## src/rtl/core_pkg.sv

```systemverilog
// Shared core types and constants used by the fetch stage and its buffer.
package core_pkg;

    localparam int XLEN = 32;

    localparam logic [XLEN-1:0] RESET_PC = 32'h0000_0000;
    // ADDI x0,x0,0: presented to decode whenever no real instruction is buffered.
    localparam logic [XLEN-1:0] NOP_INST = 32'h0000_0013;

    typedef struct packed {
        logic [XLEN-1:0] inst;
        logic [XLEN-1:0] pc;
    } fetch_entry_t;

endpackage

```

## src/rtl/fetch_fifo.sv

```systemverilog
// Two-entry instruction buffer; the head register drives decode directly and
// holds {NOP_INST, 0} whenever the buffer is empty.
module fetch_fifo
    import core_pkg::*;
(
    input  logic         clk,
    input  logic         rst,
    input  logic         flush,
    input  logic         push,
    input  fetch_entry_t push_entry,
    input  logic         pop,
    output fetch_entry_t head,
    output logic         valid,
    output logic [1:0]   count
);

    localparam fetch_entry_t EMPTY = '{inst: NOP_INST, pc: '0};

    fetch_entry_t tail;
    logic         do_pop;
    logic         do_push;

    assign valid   = (count != 2'd0);
    assign do_pop  = pop && valid;
    assign do_push = push && ((count != 2'd2) || do_pop);

    // NOTE: all state here uses non-blocking assignments so every register
    // samples pre-edge values; tail is deliberately left out of reset because
    // count alone decides whether its payload is meaningful.
    always_ff @(posedge clk) begin
        if (rst || flush) begin
            count <= 2'd0;
            head  <= EMPTY;
        end else begin
            unique case ({do_push, do_pop})
                2'b10: begin
                    if (count == 2'd0) head <= push_entry;
                    else               tail <= push_entry;
                    count <= count + 2'd1;
                end
                2'b01: begin
                    head  <= (count == 2'd2) ? tail : EMPTY;
                    count <= count - 2'd1;
                end
                2'b11: begin
                    if (count == 2'd1) begin
                        head <= push_entry;
                    end else begin
                        head <= tail;
                        tail <= push_entry;
                    end
                end
                default: ;
            endcase
        end
    end

endmodule

```

## src/rtl/fetch_unit.sv

```systemverilog
// Instruction fetch: owns the PC, keeps one IMEM request in flight, and
// discards the response of a fetch overtaken by a redirect.
module fetch_unit
    import core_pkg::*;
(
    input  logic            clk,
    input  logic            rst,
    output logic            imem_req_valid,
    input  logic            imem_req_ready,
    output logic [XLEN-1:0] imem_addr,
    input  logic            imem_rsp_valid,
    input  logic [XLEN-1:0] imem_rsp_data,
    output logic [XLEN-1:0] inst_CCD,
    output logic [XLEN-1:0] pc_CCD,
    output logic            inst_valid,
    input  logic            dec_ready,
    input  logic            redirect_valid,
    input  logic [XLEN-1:0] redirect_pc,
    output logic            misalign_err
);

    logic [XLEN-1:0] pc;
    logic [XLEN-1:0] req_pc;
    logic            outstanding;
    logic            drop;
    logic [1:0]      count;
    logic            deq;
    logic            accept;
    logic            rsp_live;
    logic [2:0]      occupancy;
    fetch_entry_t    head;
    fetch_entry_t    rsp_entry;

    assign deq       = inst_valid && dec_ready;
    // Slots already committed: buffered entries plus the in-flight fetch.
    assign occupancy = {1'b0, count} + {2'b00, outstanding} - {2'b00, deq};

    assign imem_req_valid = !rst && !redirect_valid
                          && (!outstanding || imem_rsp_valid)
                          && (occupancy < 3'd2);
    assign imem_addr = pc;
    assign accept    = imem_req_valid && imem_req_ready;
    assign rsp_live  = imem_rsp_valid && outstanding;
    assign rsp_entry = '{inst: imem_rsp_data, pc: req_pc};

    always_ff @(posedge clk) begin
        if (rst) begin
            pc           <= RESET_PC;
            req_pc       <= RESET_PC;
            outstanding  <= 1'b0;
            drop         <= 1'b0;
            misalign_err <= 1'b0;
        end else begin
            misalign_err <= redirect_valid && (|redirect_pc[1:0]);

            if (accept) begin
                outstanding <= 1'b1;
                req_pc      <= pc;
            end else if (rsp_live) begin
                outstanding <= 1'b0;
            end

            if (redirect_valid) begin
                pc <= {redirect_pc[XLEN-1:2], 2'b00};
            end else if (accept) begin
                pc <= pc + 32'd4;
            end

            // Consecutive redirects keep one drop pending: only one stale response exists.
            if (redirect_valid && outstanding && !imem_rsp_valid) begin
                drop <= 1'b1;
            end else if (rsp_live) begin
                drop <= 1'b0;
            end
        end
    end

    fetch_fifo u_fifo (
        .clk        (clk),
        .rst        (rst),
        .flush      (redirect_valid),
        .push       (rsp_live && !drop && !redirect_valid),
        .push_entry (rsp_entry),
        .pop        (deq && !redirect_valid),
        .head       (head),
        .valid      (inst_valid),
        .count      (count)
    );

    assign inst_CCD = head.inst;
    assign pc_CCD   = head.pc;

endmodule

```

## config.mk

```make
export PLATFORM = asap7
export DESIGN_NAME = fetch_unit
export DESIGN_NICKNAME = d
export VERILOG_FILES = /design/src/rtl/core_pkg.sv /design/src/rtl/fetch_fifo.sv /design/src/rtl/fetch_unit.sv
export SDC_FILE = /design/constraint.sdc
export NUM_CORES = 1
export LEC_CHECK = 0
export BUFFER_PORTS_ARGS = -buffer_cell BUFx2_ASAP7_75t_R
export CORE_MARGIN = 1.5
export CORE_UTILIZATION = 57
export CORNER = TC
export CTS_CLUSTER_DIAMETER = 15
export CTS_CLUSTER_SIZE = 12
export DETAILED_ROUTE_END_ITERATION = 16
export GPL_ROUTABILITY_DRIVEN = 0
export PLACE_DENSITY = 0.78
export SLEW_MARGIN = 40
export SYNTH_ARGS = -nofsm -noshare
export SYNTH_HDL_FRONTEND = slang
export SYNTH_SLANG_ARGS = --single-unit
```

## constraint.sdc

```tcl
# times in ps, capacitances in fF
create_clock -name clk -period 385 [get_ports clk]
set_clock_uncertainty 5 [all_clocks]
set_input_delay 19.25 -clock clk [delete_from_list [all_inputs] [get_ports clk]]
set_output_delay 19.25 -clock clk [all_outputs]
set_load 5 [all_outputs]
```

==> flow_summary.toml, run 1 <==
[finish]
antenna_cells = 0
fin_nets = 1430
area_growth_pct = 26.0
drive_above_1_share = 0.456

[cts]
root_buffer = "BUFx4"
cts_setup_buffers = 0
cts_sinks = 189
cts_buffer_depth = 2
cts_buffers = 17
insertion_delay_ps = 87
cts-resized-gates = 0
cts_hold_buf = 212
clkTransAtPathRegs_ps = 19
cts_tree = "done"
htreeDepth = 4

[grt]
grt_pass1_vias = 9681
grt_usage = 0.107
grt_max_degree = 65
grt-ovfl-total = 0
grt_first_pass_wirelength_um = 4870

[status]
status = "completed"

[drt]
initialDrtViolationCount = 297
m4_length_um = 313
drc = 0
ant_nets = 0
m3WireLength_um = 1440
vias = 10700
wl_m2_um = 1190
wl_um = 3030
vias_per_cell = 7.23
dr.pass1.iters = 4
wl_per_cell_um = 2.04

[min_path]
min_path_type = "in -> reg"
hold_path_startpoint = "imem_rsp_data[21]"

[timing]
clock.fmax_mhz = 2720
max_slew.worst_pin.slew_ps = 164
fin_setup_tns_ps = 0
relSlewSlack = 0.486
fin_crit_ps = 368
fin_hold_ws_ps = 3.11
hold_viol = 0
maxSlewViolCount = 0
rsz0062_at_grt = "false"
post-route-period-util = 0.956
setup_viol = 0

[logic_synthesis]
ys.warnings.count = 1
synthTopCellsByCount = "189 x DFFHQNx1, 145 x INVx1, 98 x OA211x2, 84 x BUFx2, 84 x OR3x1"
async_flop_share = 0
avgSynthCellArea_um2 = 0.131
yosys.area.top_type = "DFFHQNx1"
synthFlopType = "DFFHQNx1"
synth_top_area_frac = 0.416
syn_area_um2 = 132
ys_top_cells_by_area = "DFFHQNx1 42%, OA211x2 8.6%, AOI211x1 8.2%"
synth-seq-cells = 189
post-synth-top-count-cell = "DFFHQNx1"
ys_types = 37
yosysSeqAreaShare = 0.416
synth_cells = 1013

[setup_path]
startpoint = "u_fifo.count[0]$_SDFFE_PP0P_"
timing.rr.end = "imem_addr[10]$_SDFFE_PP0P_"
r2r_start = "u_fifo.count[0]$_SDFFE_PP0P_"
crit_type = "reg -> reg"
arrival_ps = 443
cp.required_ps = 460
start_kind = "flop"
cpMaxStageDelayCell = "DFFHQNx1"
path_max_fanout = 35
endpoint = "imem_addr[10]$_SDFFE_PP0P_"
cpMostUsedCell = "BUFx2"
r2r_slack_ps = 17
end_kind = "flop"
cp_cell_sequence = "OAI21x1, AO221x1, INVx2, AND2x2, AO32x1, BUFx2, AO22x1, BUFx2"
cp.depth = 8
slowest_delay_ps = 83
cp_num_buf_inv = 3
r2r_cells = 8
path_delay_family = "compound AO/OA/AOI/OAI gates"

[pwr]
p_leak_nw = 155
cellPowerDensity_nw_per_um2 = 8140
peakVddDrop_uv = 3390

[placement]
dp.final_hpwl_um = 1940
io_buffers = 164

[die]
start_util = 0.575
die_x_um = 18.2
die_area_um2 = 333
die_h_um = 18.2
core-area_um2 = 230
num_rows = 56
io_pins = 169

[job]
cap_violations = 0
-- layout by cell type, fill, tap and decap left out, types with 12 or more instances in the layout --
cell,instances
NAND2x1,33
OA211x2,98
AO21x1,54
OR4x1,12
BUFx3,18
AO22x1,15
INVx1,145
AOI21x1,32
AND2x2,34
AND3x1,12
BUFx10,16
OA21x2,27
NOR2x1,64
BUFx2,384
AOI211x1,62
OR3x1,84
DFFHQNx1,189
-- report_power, final --
part           leakage (nW)  internal, mW  switching (mW)
sequential             41.8         0.636          0.0331
combinational           105         0.104          0.0877
clock                  8.25         0.255           0.243
-- layer usage --
metal  share of wire  GRT usage
M7                 0          0
M6                 0          0
M5             0.031     0.0273
M4              0.10     0.0288
M3              0.47      0.206
M2              0.39      0.260
-- worst min-delay path by stage --
stage,to,slack (ps),cells past startpoint
floorplan,imem_addr[25]$_SDFFE_PP0P_,21,2
global placement,imem_addr[25]$_SDFFE_PP0P_,40,3
detailed placement,imem_addr[25]$_SDFFE_PP0P_,40,3
CTS,u_fifo.tail[52]$_DFFE_PP_,0.1,5
global route,u_fifo.tail[39]$_DFFE_PP_,-0.2,5
finish,u_fifo.tail[53]$_DFFE_PP_,3,5
-- layout make-up --
class                      instances  area [um^2]
clock buffer                      19         4.24
clock inverter                    13         2.03
fill                            1070         63.3
inverter                         146         6.40
multi-input combinational        589         64.2
sequential                       189         55.1
tap                              112         3.27
tie                                4        0.175
timing repair buffer             413         31.5
-- registers in the layout, indices dropped and copies added (netlist names) --
name	cells
u_fifo.count	2
outstanding	1
drop	1
imem_addr	30
u_fifo.head	62
u_fifo.tail	62
req_pc	30
misalign_err	1
-- worst register-to-register path, stage by stage (launching register included) --
cell and delay [ps]:
DFFHQNx1 83, OAI21x1 23, AO221x1 37, INVx2 24
AND2x2 66, AO32x1 61, BUFx2 19, AO22x1 24
BUFx2 19
-- cells by family (layout without fill, tap and decap cells) --
logic type      Yosys count  in the layout  share of synthesized area
simple gates            269            269                      0.184
compound gates          316            316                      0.296
xor+xnor                  4              4                    0.00495
other cells               1              4                   0.000330
flops                   189            189                      0.416
buf+inv                 234            591                     0.0985
-- through the flow --
step | total power, mW | setup slack [ps] | instance area (um^2) | utilization | cells
2_1_floorplan | 0.799 | 74.3 | 133 | - | 1016
6_report | 1.36 | 16.9 | 167 | 0.725 | 1485
5_1_grt | 1.39 | 8.71 | 167 | 0.725 | 1485
3_3_place_gp | 0.830 | 48.7 | 144 | 0.625 | 1231
4_1_cts | 1.35 | 22.6 | 166 | 0.720 | 1475
3_5_place_dp | 0.831 | 48.1 | 144 | 0.625 | 1231
(Power assumes the default switching activity.)
==> run 2: changes to the inputs <==
==> constraint.sdc (replaced) <==
# times in ps, capacitances in fF
create_clock -name clk -period 385 [get_ports clk]
set_clock_uncertainty 5 [all_clocks]
set_input_delay 57.75 -clock clk [delete_from_list [all_inputs] [get_ports clk]]
set_output_delay 57.75 -clock clk [all_outputs]
set_load 5 [all_outputs]
==> run 2 against run 1 <==
Core utilization is 5.6 points lower. Critical path type is now reg -> out. Critical path depth is 4 lower. Routed wire length is 8.5% lower. Via count is 9.8% lower. Flip-flop and latch count stayed put. Non-clock buffer count is 185 lower. Sequential power hardly changed. Largest cell class unchanged.
==> flow_summary.toml, run 2 (same netlist as run 1, synthesis figures left out) <==
[setup_path]
startpoint = "outstanding$_SDFFE_PP0P_"
crit_type = "reg -> out"
path_max_fanout = 13
start_kind = "flop"
r2r_cells = 6
arrival_ps = 294
timing.rr.end = "req_pc[26]$_SDFFE_PP0P_"
cp.required_ps = 322
r2r_slack_ps = 49
r2r_start = "outstanding$_SDFFE_PP0P_"
end_kind = "output pin"

[finish]
fin_nets = 1245
mostFrequentLayoutCells = "202 x BUFx2, 189 x DFFHQNx1, 145 x INVx1, 98 x OA211x2, 84 x OR3x1"
reg.largest.list = "u_fifo.head: 62 flops, u_fifo.tail: 62 flops"
layout_commonest_cell = "BUFx2"
antenna_cells = 0
area_growth_pct = 16.3
n_fill_cell = 1183
design_area_um2 = 154
drive_above_1_share = 0.371

[timing]
hold_viol = 0
post-route-period-util = 0.927
clock.fmax_mhz = 2800
maxSlewViolCount = 0
fin_crit_ps = 357
setup_viol = 0
relSlewSlack = 0.572
max_slew.worst_pin.slew_ps = 137
fin_setup_tns_ps = 0
rsz0062_at_grt = "false"

[cts]
cts_hold_buf = 35
clkTransAtPathRegs_ps = 20
cts_tree = "done"
cts_buffers = 17
htreeDepth = 4
root_buffer = "BUFx4"
cts_setup_buffers = 0
cts_buffer_depth = 2
insertion_delay_ps = 87
cts_sinks = 189
cts-resized-gates = 0

[die]
die_area_um2 = 333
io_pins = 169
core-area_um2 = 230
die_x_um = 18.2
num_rows = 56
die_h_um = 18.2
start_util = 0.575

[min_path]
min_path_type = "in -> reg"
hold_path_startpoint = "redirect_pc[25]"
holdPathStages = 4
whs_endpoint = "imem_addr[25]$_SDFFE_PP0P_"

[drt]
vias = 9677
dr.pass1.iters = 4
ant_nets = 0
m4_length_um = 310
drc = 0
wl_m2_um = 1130
wl_per_cell_um = 2.13
vias_per_cell = 7.44
wl_um = 2780
initialDrtViolationCount = 284
m3WireLength_um = 1250

[grt]
grtUsagem3 = 0.178
busiest_layer = "M2"
use_m4 = 0.0286
grt_pass1_vias = 8812
grt_max_degree = 67
grt_first_pass_wirelength_um = 4440
grt-ovfl-total = 0
gr-usage-m2 = 0.250
grt_usage = 0.0980

[placement]
dp.final_hpwl_um = 1870
place_area_um2 = 144
io_buffers = 164

[job]
cap_violations = 0

[status]
status = "completed"

[pwr]
peakVddDrop_uv = 3810
p_leak_nw = 140
cellPowerDensity_nw_per_um2 = 8410
## run 2: cell count changes in the layout (fill, tap and decap cells not counted), moves of 2 or more
cell,previous run,this run
BUFx16f,2,0
BUFx2,384,202
BUFx3,18,14
BUFx6f,8,10
CKINVDCx6p67,0,3
INVx3,3,0
INVx6,3,1
INVx8,2,5
## run 2: layout make-up
cell class                      instances  area (um^2)  area share
Clock inverter                         15         3.38      0.0220
Tap cell                              112         3.27      0.0212
Timing Repair Buffer                  228         18.1       0.117
Multi-Input combinational cell        589         64.2       0.417
Sequential cell                       189         55.1       0.358
Clock buffer                           17         3.37      0.0219
Inverter                              146         6.40      0.0416
Tie cell                                4        0.175     0.00114
## run 2: stage by stage
stage	setup WS, ps	utilization	hold WS, ps	power, mW	cells
floorplan	71.1	-	45.5	0.799	1016
global placement	46.9	0.626	46.4	0.831	1229
detailed placement	44.6	0.626	47.0	0.833	1229
CTS	26.5	0.666	0.138	1.30	1296
global route	18.2	0.669	0.318	1.32	1300
finish	28.2	0.669	3.26	1.30	1300
## run 2: routing by layer
layer / vias up / share of wire
M7: - / 0
M6: 0 / 0
M5: 0 / 0.031
M4: 95 / 0.11
M3: 627 / 0.45
M2: 5124 / 0.41
M1: 3831 / -
## run 2: power breakdown
group	switching (mW)	internal, mW	leakage (nW)
Combinational	0.0774	0.0749	90.5
Sequential	0.0317	0.636	41.8
Clock	0.262	0.214	7.63
Total	0.371	0.924	140
## run 2: critical path, cell delays in order, from the launching register on
cell and delay [ps]:
DFFHQNx1 85, OAI21x1 18, AO221x1 39, INVx2 27, BUFx2 37
## run 2: worst max-delay path by stage
stage / to / slack [ps] / depth (start not counted)
after detailed placement: u_fifo.tail[33]$_DFFE_PP_ / 45 / 7
after CTS: imem_req_valid / 26 / 4
after global routing: imem_req_valid / 18 / 4
final: imem_req_valid / 28 / 4
after global placement: req_pc[28]$_SDFFE_PP0P_ / 47 / 7
after floorplan: imem_addr[14]$_SDFFE_PP0P_ / 71 / 8
==> run 3: changes to the inputs <==
--- a/config.mk
+++ b/config.mk
@@ -13,6 +13,7 @@
 export CTS_CLUSTER_SIZE = 12
 export DETAILED_ROUTE_END_ITERATION = 16
 export GPL_ROUTABILITY_DRIVEN = 0
+export MAX_ROUTING_LAYER = M5
 export PLACE_DENSITY = 0.78
 export SLEW_MARGIN = 40
 export SYNTH_ARGS = -nofsm -noshare
==> run 3 against run 2 <==
Die area unchanged. Sequential share of layout area about the same. Combinational power about the same. Worst setup slack better by 1.7 ps. Final cell count up 0.23%. Non-clock buffer count up 3. First-iteration DRC count up 15%. Critical endpoint unchanged. Largest cell class unchanged. Sequential power about the same. Final area down 0.11%.
==> flow_summary.toml, run 3 (same netlist as run 1, synthesis figures left out) <==
[setup_path]
crit_type = "reg -> out"
timing.rr.end = "imem_addr[27]$_SDFFE_PP0P_"
r2r_cells = 5
cp.required_ps = 322
path_max_fanout = 13
end_kind = "output pin"
endpoint = "imem_req_valid"
arrival_ps = 292
start_kind = "flop"
r2r_slack_ps = 51
r2r_start = "imem_addr[3]$_SDFFE_PP0P_"
startpoint = "outstanding$_SDFFE_PP0P_"

[finish]
fin_nets = 1248
utilization = 0.668
mostFrequentLayoutCells = "206 x BUFx2, 189 x DFFHQNx1, 145 x INVx1, 98 x OA211x2, 84 x OR3x1"
design_area_um2 = 154
drive_above_1_share = 0.373
antenna_cells = 0
area_growth_pct = 16.1
layout_commonest_cell = "BUFx2"
reg.largest.list = "u_fifo.head: 62 flops, u_fifo.tail: 62 flops"

[placement]
io_buffers = 164
place_area_um2 = 144
pre_cts_ws_ps = 44.8
dp.final_hpwl_um = 1910

[timing]
fin_setup_tns_ps = 0
max_slew.worst_pin.slew_ps = 168
hold_viol = 0
finalWorstSetupSlack_ps = 29.9
relSlewSlack = 0.475
fin_crit_ps = 355
maxSlewViolCount = 0
post-route-period-util = 0.922
fin_hold_ws_ps = 4.74
setup_viol = 0
rsz0062_at_grt = "false"
clock.fmax_mhz = 2820

[cts]
cts_sinks = 189
htreeDepth = 4
cts_buffers = 17
cts_buffer_depth = 2
insertion_delay_ps = 87
cts_tree = "done"
clkTransAtPathRegs_ps = 19
root_buffer = "BUFx4"

[drt]
wl_m2_um = 1160
ant_nets = 0
vias_per_cell = 7.43
wl_um = 2780
drc = 0
wl_per_cell_um = 2.14
m3WireLength_um = 1280
initialDrtViolationCount = 326
vias = 9686
dr.pass1.iters = 4
m4_length_um = 260

[pwr]
pwr-share-seq = 0.511
p_leak_nw = 140
p_sw_frac = 0.277
peakVddDrop_uv = 3880
cellPowerDensity_nw_per_um2 = 8490
internal_power_mw = 0.945
clock_power_share = 0.373
p_sw_mw = 0.362
p_comb_frac = 0.116

[grt]
busiest_layer = "M2"
grt_pass1_vias = 8956
grtUsagem3 = 0.183
grt-ovfl-total = 0
grt_max_degree = 67
gr-usage-m2 = 0.252
use_m4 = 0.0291
grt_usage = 0.130
grt_first_pass_wirelength_um = 4500

[die]
die_x_um = 18.2
core-area_um2 = 230
start_util = 0.575
die_h_um = 18.2
io_pins = 169
num_rows = 56
die_area_um2 = 333

[min_path]
holdPathStages = 3
min_path_type = "in -> reg"

[status]
status = "completed"

[job]
cap_violations = 0
==> run 3: changes by cell type in the layout (fill, tap and decap cells not counted) <==
cell	before	now
CKINVDCx5p33	3	2
INVx8	5	2
BUFx2	202	206
BUFx6f	10	8
INVx6	1	2
INVx5	2	3
BUFx10	17	18
INVx3	0	1
BUFx3	14	15
==> run 3: how the worst min path moves through the flow <==
| stage | start | to |
|---|---|---|
| after floorplan | u_fifo.tail[10]$_DFFE_PP_ | u_fifo.tail[10]$_DFFE_PP_ |
| after global placement | u_fifo.tail[4]$_DFFE_PP_ | u_fifo.tail[4]$_DFFE_PP_ |
| after detailed placement | u_fifo.tail[10]$_DFFE_PP_ | u_fifo.tail[10]$_DFFE_PP_ |
| after CTS | redirect_pc[25] | imem_addr[25]$_SDFFE_PP0P_ |
| after global routing | imem_rsp_data[15] | u_fifo.tail[47]$_DFFE_PP_ |
| final | imem_rsp_data[2] | u_fifo.tail[34]$_DFFE_PP_ |
==> run 3: critical path, cell delays in order, from the launching register on <==
cell      delay (ps)
DFFHQNx1          84
OAI21x1           17
AO221x1           39
INVx2             27
BUFx2             37
==> run 3: area by class of cell <==
cell class,instances,area (um^2)
Fill cell,1133,76.4
Multi-Input combinational cell,589,64.2
Sequential cell,189,55.1
Timing Repair Buffer,231,17.9
Inverter,146,6.40
Clock buffer,18,3.81
Tap cell,112,3.27
Clock inverter,14,2.92
Tie cell,4,0.175
==> run 3: through the flow <==
step                      instances  power [mW]
after global routing           1303        1.34
after CTS                      1297        1.31
after detailed placement       1229       0.833
after global placement         1229       0.831
final                          1303        1.31
after floorplan                1016       0.799
==> run 3: power groups by stage <==
stage	Clock (mW)	Combinational, mW	Sequential (mW)
after detailed placement	0	0.144	0.689
after floorplan	0	0.115	0.684
after global placement	0	0.143	0.688
after CTS	0.490	0.151	0.668
final	0.488	0.152	0.667
after global routing	0.508	0.159	0.669
==> run 3: timing repair <==
action,in CTS,in global routing
hold endpoints to repair,35,6
gates resized for setup,0,0
hold buffers,36,6
setup buffers,0,0
==> run 3: per-layer routing <==
layer  up-vias  part of all wire
M1        3837                 -
M2        5193              0.42
M3         558              0.46
M4          98             0.093
M5           0             0.031
M6           0                 0
M7           -                 0
